--- config.mk ---
export PLATFORM = asap7
export DESIGN_NAME = rr_arbiter_8
export DESIGN_NICKNAME = d
export VERILOG_FILES = /design/src/rtl/rr_arbiter_8.sv
export SDC_FILE = /design/constraint.sdc
export NUM_CORES = 1
export LEC_CHECK = 0
export BUFFER_PORTS_ARGS = -buffer_cell BUFx2_ASAP7_75t_R
export CAP_MARGIN = 30
export CORE_MARGIN = 2
export CORE_UTILIZATION = 25
export CORNER = WC
export DETAILED_ROUTE_END_ITERATION = 8
export GPL_ROUTABILITY_DRIVEN = 0
export GPL_TIMING_DRIVEN = 0
export SETUP_SLACK_MARGIN = 15.0
export SLEW_MARGIN = 20
export SYNTH_ARGS = -nofsm -noshare
export SYNTH_HDL_FRONTEND = slang
export SYNTH_SLANG_ARGS = --single-unit
--- constraint.sdc ---
# times in ps, capacitances in fF
create_clock -name clk -period 960 [get_ports clk]
set_input_delay 288 -clock clk [delete_from_list [all_inputs] [get_ports clk]]
set_output_delay 288 -clock clk [all_outputs]
set_load 1 [all_outputs]
--- src/rtl/rr_arbiter_8.sv ---
// rtl/rr_arbiter_8.sv - 8-way round-robin arbiter with non-preemptive grants and a hold limit
// Fully registered outputs; the rotating pointer moves past the last grantee on every release.
module rr_arbiter_8 #(
  parameter int HOLD_MAX = 15
) (
  input  logic       clk,
  input  logic       rst,
  input  logic [7:0] req,
  input  logic       done,
  output logic [7:0] gnt,
  output logic [2:0] gnt_idx,
  output logic       gnt_valid,
  output logic       timeout
);

  typedef enum logic {
    IDLE,
    BUSY
  } state_t;

  localparam logic [7:0] HOLD_LAST = 8'(HOLD_MAX - 1);

  state_t     state;
  logic [2:0] ptr;
  logic [7:0] hold_cnt;

  logic [2:0] pick_idx;
  logic       pick_any;
  logic [2:0] cand;
  logic       req_held;
  logic       hold_hit;
  logic       release_now;
  logic       timeout_cause;

  // Walk offsets from 7 down to 0 so the candidate nearest ptr wins.
  always_comb begin
    pick_idx = 3'd0;
    pick_any = 1'b0;
    cand     = 3'd0;
    for (int i = 7; i >= 0; i--) begin
      cand = ptr + 3'(i);
      if (req[cand]) begin
        pick_idx = cand;
        pick_any = 1'b1;
      end
    end
  end

  always_comb begin
    req_held      = req[gnt_idx];
    hold_hit      = (hold_cnt == HOLD_LAST);
    release_now   = done || !req_held || hold_hit;
    timeout_cause = hold_hit && !done && req_held;
  end

  always_ff @(posedge clk) begin
    if (rst) begin
      state     <= IDLE;
      gnt       <= 8'h00;
      gnt_idx   <= 3'd0;
      gnt_valid <= 1'b0;
      timeout   <= 1'b0;
      hold_cnt  <= 8'd0;
      ptr       <= 3'd0;
    end else begin
      timeout <= 1'b0;
      case (state)
        IDLE: begin
          if (pick_any) begin
            state     <= BUSY;
            gnt       <= 8'b1 << pick_idx;
            gnt_idx   <= pick_idx;
            gnt_valid <= 1'b1;
            hold_cnt  <= 8'd0;
          end
        end
        BUSY: begin
          if (release_now) begin
            state     <= IDLE;
            gnt       <= 8'h00;
            gnt_idx   <= 3'd0;
            gnt_valid <= 1'b0;
            hold_cnt  <= 8'd0;
            ptr       <= gnt_idx + 3'd1;
            timeout   <= timeout_cause;
          end else begin
            hold_cnt <= hold_cnt + 8'd1;
          end
        end
        default: begin
          state <= IDLE;
        end
      endcase
    end
  end

endmodule

==> metrics.yaml, run 1 <==
synthesis:
  yosys_warnings: 1
  synthArstFlopShare_pct: 0
  synth_most_common_cell: "INVx1"
  synth_top_area_share_pct: 23.3
  ys_seq_elements: 25
  yosys-top-cells-count: "33 x INVx1, 25 x DFFHQNx1, 22 x OA211x2"
  synth_flop_cell: "DFFHQNx1"
  netlist_instances: 266
  avgSynthCellArea_um2: 0.117
  syn_area_um2: 31.2
  synth.distinct_cells: 36
  synth_top_cell_by_area: "DFFHQNx1"
  synth_nets: 277
  ys_seq_area_share_pct: 23.3
  yosys-top-cells-area: "DFFHQNx1 23%, OA211x2 8.2%, OA21x2 5.9%"
sta:
  worst_pin_slew_ps: 96.9
  layout_setup_ws_ps: 291
  fin_skew_ps: 5.12
  tns_ps: 0
  setup_violations: 0
  max_freq_ghz: 1.50
  grt_setup_unrepaired: "false"
  hold_slack_ps: 100
  finalCritPeriodShare_pct: 69.7
  hold_violations: 0
  slew_headroom_pct: 69.7
  drv_slew: 0
  finalCriticalPeriod_ps: 669
final_layout:
  antenna_cells: 0
  area.growth.synth_to_final_pct: 13.8
  final_area_um2: 35.6
  fin_nets: 304
  multiInputGateArea_um2: 19.9
  seq_area_um2: 7.29
  n_fill_cell: 558
  final_cells: 372
  drive_above_1_share_pct: 42.1
clock_network:
  clk_latency_ps: 78
  cts_setup_buffers: 0
  cts_made_buffers: 3
  cts_root_buffer: "BUFx4"
  hold_buffers: 0
  cts_tree: "done"
  cts.path.max_buffers: 2
  cts.sinks: 25
  clkTransAtPathRegs_ps: 40
  post_cts_resized: 0
  cts_max_level: 1
setup_path:
  worstPathArrival_ps: 728
  crit_path_cell_trace: "BUFx2, INVx1, OA211x2, OA21x2, OR3x1, OR2x2, NAND2x2, AND3x1, BUFx3, AO32x1, BUFx3"
  endpoint_kind: "register"
  setup.worst_path.class: "in -> reg"
  path_common_cell: "BUFx3"
  critPathLaunchType: "input port"
  cp_max_fo: 10
  worst-path-buf-inv: 4
  max_stage_delay_ps: 57
  r2r_setup_slack_ps: 370
  slowest_stage: "AND3x1"
  cp.required_ps: 1019
  crit_family: "simple AND/OR/NAND/NOR gates"
placement:
  place_hpwl_um: 546
  placed_cells: 368
  post-place-ws_ps: 207
  io_buffers: 22
  place_area_um2: 35.2
floorplanning:
  dieArea_um2: 230
  die_x_um: 15.2
  core_um2: 120
  die_h_um: 15.2
  rows: 40
  ios: 24
  start_util_pct: 26.0
drt:
  drt_pre_antenna_iters: 2
  post-route-drc-count: 0
  vias: 2379
  viasPerCell: 6.40
  first_iter_violations: 36
  drtAntennaViolNets: 0
  wl_m2_um: 277
  wl_m4_um: 49
  finalWirelength_um: 646
  wl_m3_um: 300
  wl_per_cell_um: 1.74
grt:
  use_m2_pct: 7.85
  grt_max_degree: 14
  track_usage_pct: 3.42
  grtUsagem3_pct: 6.59
  grt_pass1_wl_um: 1040
  top_usage_layer: "M2"
  use_m4_pct: 1.30
  grt-ovfl-total: 0
  grt_pass1_vias: 2180
run_status:
  outcome: "complete, no violations"
power_and_ir_drop:
  vdd_drop_max_v: 0.00124
  power.density_nw_per_um2: 3740
  p_leak_uw: 0.438
min_path:
  hold_path_class: "reg -> reg"
run:
  max_cap_viol_count: 0
-- metal layers --
| metal | up-vias | share of wire (%) |
|---|---|---|
| M7 | - | 0 |
| M6 | 0 | 0 |
| M5 | 0 | 2.8 |
| M4 | 13 | 7.6 |
| M3 | 92 | 46 |
| M2 | 1284 | 43 |
| M1 | 990 | - |
-- registers in the layout (all words and copies together), names as in the netlist --
signal,count
hold_cnt,8
gnt_idx,3
state,1
gnt,8
timeout,1
gnt_valid,1
ptr,3
-- cell type report --
type	instances	area share (%)
tap	80	6.56
clock buffer	4	1.07
sequential	25	20.5
timing repair buffer	22	4.51
multi-input combinational	181	56.1
inverter	36	4.55
buffer	24	6.72
-- metrics by stage --
stage	util [%]	total power, uW
final	29.6	133
after global routing	29.6	139
after CTS	29.6	134
after detailed placement	29.3	122
after global placement	29.3	122
after floorplan	-	110
-- worst min-delay path, delay by kind of cell (launching register included) --
family,cells,cell delay [ps]
AO/OA/AOI/OAI,1,32
buffers and inverters,1,17
flip-flops,1,76
-- cell families (layout without fill, tap and decap cells) --
kind of cell	count (synthesis)	after routing	share of synthesized area, %
buf+inv	60	86	12.8
flops	25	25	23.3
simple gates	83	83	25.3
xor+xnor	9	9	4.67
compound gates	89	89	33.9
-- worst paths after layout --
| path | startpoint | endpoint | depth (start not counted) |
|---|---|---|---|
| setup / recovery | req[7] | gnt[7] | 11 |
| hold reg to reg | gnt_valid | gnt_valid | 2 |
| hold / removal | gnt_valid | gnt_valid | 2 |
| setup reg to reg | ptr[1] | gnt[3] | 10 |
-- report_power, final --
part / switching, uW / internal, uW / leakage, uW
sequential: 2.63 / 30.7 / 0.0653
clock: 7.03 / 5.23 / 0.00589
combinational: 42.8 / 44.1 / 0.366
-- cell usage in the layout, fill, tap and decap left out, drive strengths merged, types with 6 or more instances in the layout --
master,Yosys,routed
BUF,24,50
OA21,18,18
DFFHQN,25,25
XNOR2,7,7
NOR2,8,8
AO32,11,11
NAND2,19,19
OR2,9,9
AND2,6,6
INV,36,36
OAI21,8,8
AND3,9,9
OA211,22,22
AO21,12,12
OR3,21,21
No activity file was read; power rests on OpenSTA's default activity.
==> run 2: changes to the inputs <==
--- a/config.mk
+++ b/config.mk
@@ -5,6 +5,7 @@
 export SDC_FILE = /design/constraint.sdc
 export NUM_CORES = 1
 export LEC_CHECK = 0
+export ABC_AREA = 1
 export BUFFER_PORTS_ARGS = -buffer_cell BUFx2_ASAP7_75t_R
 export CAP_MARGIN = 30
 export CORE_MARGIN = 2
==> constraint.sdc (replaced) <==
# times in ps, capacitances in fF
create_clock -name clk -period 660 [get_ports clk]
set_input_delay 198 -clock clk [delete_from_list [all_inputs] [get_ports clk]]
set_output_delay 198 -clock clk [all_outputs]
set_load 1 [all_outputs]
==> metrics.yaml, run 2 <==
drt:
  post-route-drc-count: 0  # unchanged
  finalWirelength_um: 660  # +2.2%
  wl_per_cell_um: 1.64  # -5.5%
  drtAntennaViolNets: 0  # unchanged
  vias: 2369  # -0.42%
  viasPerCell: 5.89  # -7.9%
  first_iter_violations: 47  # +31%
  drt_pre_antenna_iters: 3  # +1
synthesis:
  synth_comb_area_leader: "simple AND/OR/NAND/NOR gates"
  syn_area_um2: 32.8  # +5.1%
  ys_seq_area_share_pct: 22.2  # -1.1 points
  netlist_instances: 294  # +11%
  synth_most_common_cell: "NAND2x1"
  synth_xor_xnor_area_share_pct: 3.91  # -0.76 points
  synth_fa_ha_area_share_pct: 0  # unchanged
  synth_flop_cell: "DFFHQNx1"
  synth_nets: 305  # +10%
  ys_seq_elements: 25  # unchanged
  synth.distinct_cells: 33  # -8.3%
  avgSynthCellArea_um2: 0.112  # -4.9%
  synthArstFlopShare_pct: 0  # unchanged
  yosys-top-cells-count: "48 x NAND2x1, 42 x INVx1, 33 x OAI21x1"
  yosys_warnings: 1  # unchanged
  yosys-top-cells-area: "DFFHQNx1 22%, NAND2x1 13%, OAI21x1 12%"
  synth-simple-area-share_pct: 34.1  # +8.8 points
  synth_top_cell_by_area: "DFFHQNx1"
  synth_compound_area_share_pct: 30.2  # -3.6 points
  synth_top_area_share_pct: 22.2  # -1.1 points
clock_network:
  cts_made_buffers: 3  # unchanged
  post_cts_resized: 0  # unchanged
  cts.sinks: 25  # unchanged
  cts_max_level: 1  # unchanged
  clk_latency_ps: 79  # +2 ps
  clkTransAtPathRegs_ps: 44  # +5 ps
  cts_root_buffer: "BUFx4"
  cts.path.max_buffers: 2  # unchanged
  cts_setup_buffers: 0  # unchanged
  hold_buffers: 0  # unchanged
  cts_tree: "done"
setup_path:
  endpoint_kind: "register"
  cp_max_fo: 10  # unchanged
  r2r_setup_slack_ps: 38  # -333 ps
  worstPathArrival_ps: 679  # -49 ps
  cp.required_ps: 716  # -302 ps
  r2r-end: "gnt[4]"
  setup.worst_path.class: "reg -> reg"
  r2r_cells: 12  # +2
  critPathLaunch: "ptr[1]"
  critPathLaunchType: "register"
  r2r_start: "ptr[1]"
final_layout:
  seq_area_um2: 7.29  # unchanged
  n_fill_cell: 610  # +9.3%
  antenna_cells: 0  # unchanged
  fin_nets: 332  # +9.2%
  final_cell_mix: "48 x NAND2x1, 42 x INVx1, 33 x OAI21x1, 26 x NOR2x1"
  drive_above_1_share_pct: 27.8  # -14 points
  area.growth.synth_to_final_pct: 14.4
  top_regs: "gnt: 8 flops, hold_cnt: 8 flops"
  final_common_cell: "NAND2x1"
  multiInputGateArea_um2: 22.4  # +12%
  final_util_pct: 29.8  # +0.19 points
run_status:
  outcome: "complete, no violations"
grt:
  grt_pass1_wl_um: 1080  # +4.7%
  grt-ovfl-total: 0  # unchanged
  grt_max_degree: 16  # +2
  grt_pass1_vias: 2305  # +5.7%
  track_usage_pct: 3.36  # -0.061 points
floorplanning:
  core_um2: 126  # +5.0%
  start_util_pct: 26.0  # about the same
  ios: 24  # unchanged
  die_h_um: 15.5  # +1.9%
  dieArea_um2: 239  # +3.7%
  die_x_um: 15.5  # +1.9%
  rows: 41  # +2.5%
placement:
  io_buffers: 22  # unchanged
  place_hpwl_um: 566  # +3.5%
sta:
  finalCritPeriodShare_pct: 94.3
  drv_slew: 0  # unchanged
  grt_setup_unrepaired: "false"
  slew_headroom_pct: 71.4  # +1.7 points
  tns_ps: 0  # unchanged
  finalCriticalPeriod_ps: 622
  setup_violations: 0  # unchanged
  max_freq_ghz: 1.61
  fin_skew_ps: 6.66  # +1.54 ps
  worst_pin_slew_ps: 91.4  # -5.44 ps
  hold_violations: 0  # unchanged
power_and_ir_drop:
  vdd_drop_max_v: 0.00219  # +76%
  p_total_uw: 310  # +130%
  power.density_nw_per_um2: 8250  # +120%
  p_leak_uw: 0.435  # -0.66%
run:
  max_cap_viol_count: 0  # unchanged
min_path:
  min-delay-start: "gnt_valid"
  min_to: "gnt_valid"
  hold_path_depth: 2  # unchanged
  hold_path_class: "reg -> reg"
run 2: cell types whose count changed after synthesis, moves of 10 or more:
cell	delta
AND2x2	+10
OA211x2	-22
AOI21x1	+21
NOR2x1	+18
AO32x1	-11
OAI21x1	+25
NAND2x1	+30
OR3x1	-19
BUFx3	-11
run 2: metrics by stage:
| step | worst slack [ps] | hold slack, ps | cell area [um2] | cells |
|---|---|---|---|---|
| 6_report | 37.8 | 96.9 | 37.6 | 402 |
| 4_1_cts | 42.5 | 96.6 | 37.6 | 402 |
| 3_5_place_dp | -12.3 | 95.8 | 36.8 | 398 |
| 3_3_place_gp | -8.64 | 95.7 | 36.8 | 398 |
| 2_1_floorplan | 58.5 | 98.4 | 32.8 | 294 |
| 5_1_grt | 19.3 | 99.3 | 37.6 | 402 |
run 2: per-layer routing:
metal  wire [um]  share of wire, %  track usage, %
M2           266                40            7.43
M7             0                 0               0
M3           324                49            7.06
M6             0                 0               0
M4            47               7.1           0.862
M5            22               3.3           0.856
run 2: critical path: stages, from the launching register on:
cell and delay, ps:
DFFHQNx1 109, BUFx3 61, INVx2 48, AOI21x1 34, INVx1 19, AO21x1 38, NAND2x1 34, OR4x1 81
OAI21x1 45, AND3x4 59, BUFx12f 35, NAND2x1 17, OAI21x1 13
run 2: cell type report:
class | count | share of cell area (%)
buffer | 7 | 2.64
clock buffer | 4 | 1.98
inverter | 47 | 5.70
multi-input combinational | 215 | 59.6
sequential | 25 | 19.4
tap | 82 | 6.36
timing repair buffer | 22 | 4.27
run 2: cells by family (layout without fill, tap and decap cells):
kind of cell	after synthesis	count (layout)
DFF	25	25
buffers and inverters	54	80
AOI/OAI and AO/OA	89	89
xor gates and xnor gates	8	8
and+or+nand+nor	118	118
run 2: worst max-delay path by stage:
stage                      end  slack (ps)  cells after the start
CTS                     gnt[4]          43                     12
global placement        gnt[0]          -9                     14
detailed placement      gnt[3]         -12                     14
finish                  gnt[4]          38                     12
floorplan           gnt_idx[2]          59                     13
global route            gnt[4]          19                     12
run 2: report_power, final:
part           leakage [uW]  switching, uW  internal, uW
clock network        0.0149           11.1          18.3
logic                 0.354            141          85.6
registers            0.0655           4.58          49.0
total                 0.435            156           153
==> run 3: changes to the inputs <==
--- a/config.mk
+++ b/config.mk
@@ -6,7 +6,7 @@
 export NUM_CORES = 1
 export LEC_CHECK = 0
 export ABC_AREA = 1
-export BUFFER_PORTS_ARGS = -buffer_cell BUFx2_ASAP7_75t_R
+export BUFFER_PORTS_ARGS = -buffer_cell BUFx4_ASAP7_75t_R
 export CAP_MARGIN = 30
 export CORE_MARGIN = 2
 export CORE_UTILIZATION = 25
==> metrics.yaml, run 3 (synthesis results as in run 2) <==
run:
  max_cap_viol_count: 0  # unchanged
setup_path:
  worstPathArrival_ps: 662  # -17 ps
  r2r_setup_slack_ps: 54  # +16 ps
  r2r-end: "gnt[7]"
  critPathLaunchType: "register"
  r2r_start: "ptr[1]"
  setup.worst_path.class: "reg -> reg"
  r2r_cells: 12  # unchanged
  cp.required_ps: 716  # about the same
  endpoint_kind: "register"
  cp_max_fo: 10  # unchanged
final_layout:
  area.growth.synth_to_final_pct: 16.4
  top_regs: "gnt: 8 flops, hold_cnt: 8 flops"
  final_util_pct: 30.3  # +0.52 points
  drive_above_1_share_pct: 27.8  # unchanged
  final_cells: 402  # unchanged
  antenna_cells: 0  # unchanged
  fin_nets: 332  # unchanged
  multiInputGateArea_um2: 22.4  # unchanged
  final_common_cell: "NAND2x1"
  seq_area_um2: 7.29  # unchanged
  final_area_um2: 38.2  # +1.7%
  final_cell_mix: "48 x NAND2x1, 42 x INVx1, 33 x OAI21x1, 26 x NOR2x1"
  n_fill_cell: 607  # -0.49%
floorplanning:
  ios: 24  # unchanged
  dieArea_um2: 239  # unchanged
  core_um2: 126  # unchanged
  start_util_pct: 26.0  # unchanged
  rows: 41  # unchanged
  die_x_um: 15.5  # unchanged
  die_h_um: 15.5  # unchanged
placement:
  io_buffers: 22  # unchanged
  place_hpwl_um: 570  # +0.78%
  placed_cells: 398  # unchanged
  place_area_um2: 37.5  # +1.7%
sta:
  grt_setup_unrepaired: "false"
  hold_violations: 0  # unchanged
  fin_skew_ps: 6.77  # +0.112 ps
  finalCriticalPeriod_ps: 606  # -16.4 ps
  drv_slew: 0  # unchanged
  hold_slack_ps: 98.4  # +1.56 ps
  tns_ps: 0  # unchanged
  max_freq_ghz: 1.65  # +2.7%
  finalCritPeriodShare_pct: 91.8  # -2.5 points
  setup_violations: 0  # unchanged
  worst_pin_slew_ps: 92.2  # +0.805 ps
  slew_headroom_pct: 71.2  # -0.25 points
clock_network:
  clkTransAtPathRegs_ps: 44  # about the same
  hold_buffers: 0  # unchanged
  cts.sinks: 25  # unchanged
  clk_latency_ps: 79  # about the same
  post_cts_resized: 0  # unchanged
  cts_setup_buffers: 0  # unchanged
  cts_root_buffer: "BUFx4"
  cts.path.max_buffers: 2  # unchanged
  cts_tree: "done"
  cts_made_buffers: 3  # unchanged
  cts_max_level: 1  # unchanged
min_path:
  min_to: "gnt_valid"
  min-delay-start: "gnt_valid"
  hold_path_class: "reg -> reg"
  hold_path_depth: 2  # unchanged
grt:
  grt_pass1_wl_um: 1100  # +1.5%
  grt-ovfl-total: 0  # unchanged
  grt_max_degree: 16  # unchanged
  track_usage_pct: 3.44  # +0.081 points
  grt_pass1_vias: 2248  # -2.5%
power_and_ir_drop:
  vdd_drop_max_v: 0.00203  # -7.3%
  p_leak_uw: 0.463  # +6.5%
  power.density_nw_per_um2: 8200  # -0.52%
drt:
  wl_m4_um: 42  # -11%
  vias: 2411  # +1.8%
  first_iter_violations: 45  # -4.3%
  wl_m2_um: 272  # +2.3%
  post-route-drc-count: 0  # unchanged
  wl_m3_um: 337  # +4.0%
  wl_per_cell_um: 1.66  # +1.2%
  viasPerCell: 6.00  # +1.8%
  finalWirelength_um: 668  # +1.2%
  drt_pre_antenna_iters: 4  # +1
  drtAntennaViolNets: 0  # unchanged
run_status:
  outcome: "complete, no violations"
run 3: changes by cell type in the layout (fill, tap and decap cells not counted):
cell   before  now
BUFx2      24    2
BUFx4       3   25
INVx2       4    3
INVx3       1    2
run 3: report_power, final:
group	internal [uW]	switching (uW)	total, uW
Sequential	49.0	4.55	53.6
Clock	18.3	11.2	29.5
Combinational	89.4	141	231
run 3: final cells by class:
type                       count  share of cell area [%]
buffer                         7                    2.59
inverter                      47                    5.64
tap                           82                    6.25
sequential                    25                    19.1
multi-input combinational    215                    58.6
timing repair buffer          22                    5.87
clock buffer                   4                    1.95
run 3: worst max path at each step:
| stage | from | end | slack (ps) | cells after the start |
|---|---|---|---|---|
| global route | ptr[1] | gnt[7] | 26 | 12 |
| global placement | req[0] | gnt[5] | -17 | 14 |
| finish | ptr[1] | gnt[7] | 54 | 12 |
| floorplan | req[0] | gnt_idx[2] | 59 | 13 |
| detailed placement | req[0] | gnt[7] | -17 | 14 |
| CTS | ptr[1] | gnt[7] | 39 | 12 |
run 3: worst max-delay path: stages (launching register included):
cell and delay, ps:
DFFHQNx1 108, BUFx3 61, INVx3 39, AOI21x1 29
INVx1 18, AO21x1 38, NAND2x1 33, OR4x1 80
OAI21x1 45, AND3x4 59, BUFx12f 35, NAND2x1 18
OAI21x1 14
run 3: per-layer routing:
metal	share of wire [%]	vias to the layer above	GRT usage, %
M7	0	-	0
M6	0	0	0
M5	2.4	0	0.873
M4	6.3	22	0.862
M3	50	91	7.11
M2	41	1301	7.76
M1	-	997	-
run 3: through the flow:
stage	power (uW)	worst slack, ps
after floorplan	254	58.5
after global placement	286	-16.6
after detailed placement	287	-17.4
after CTS	316	39.0
after global routing	330	26.3
final	314	54.1
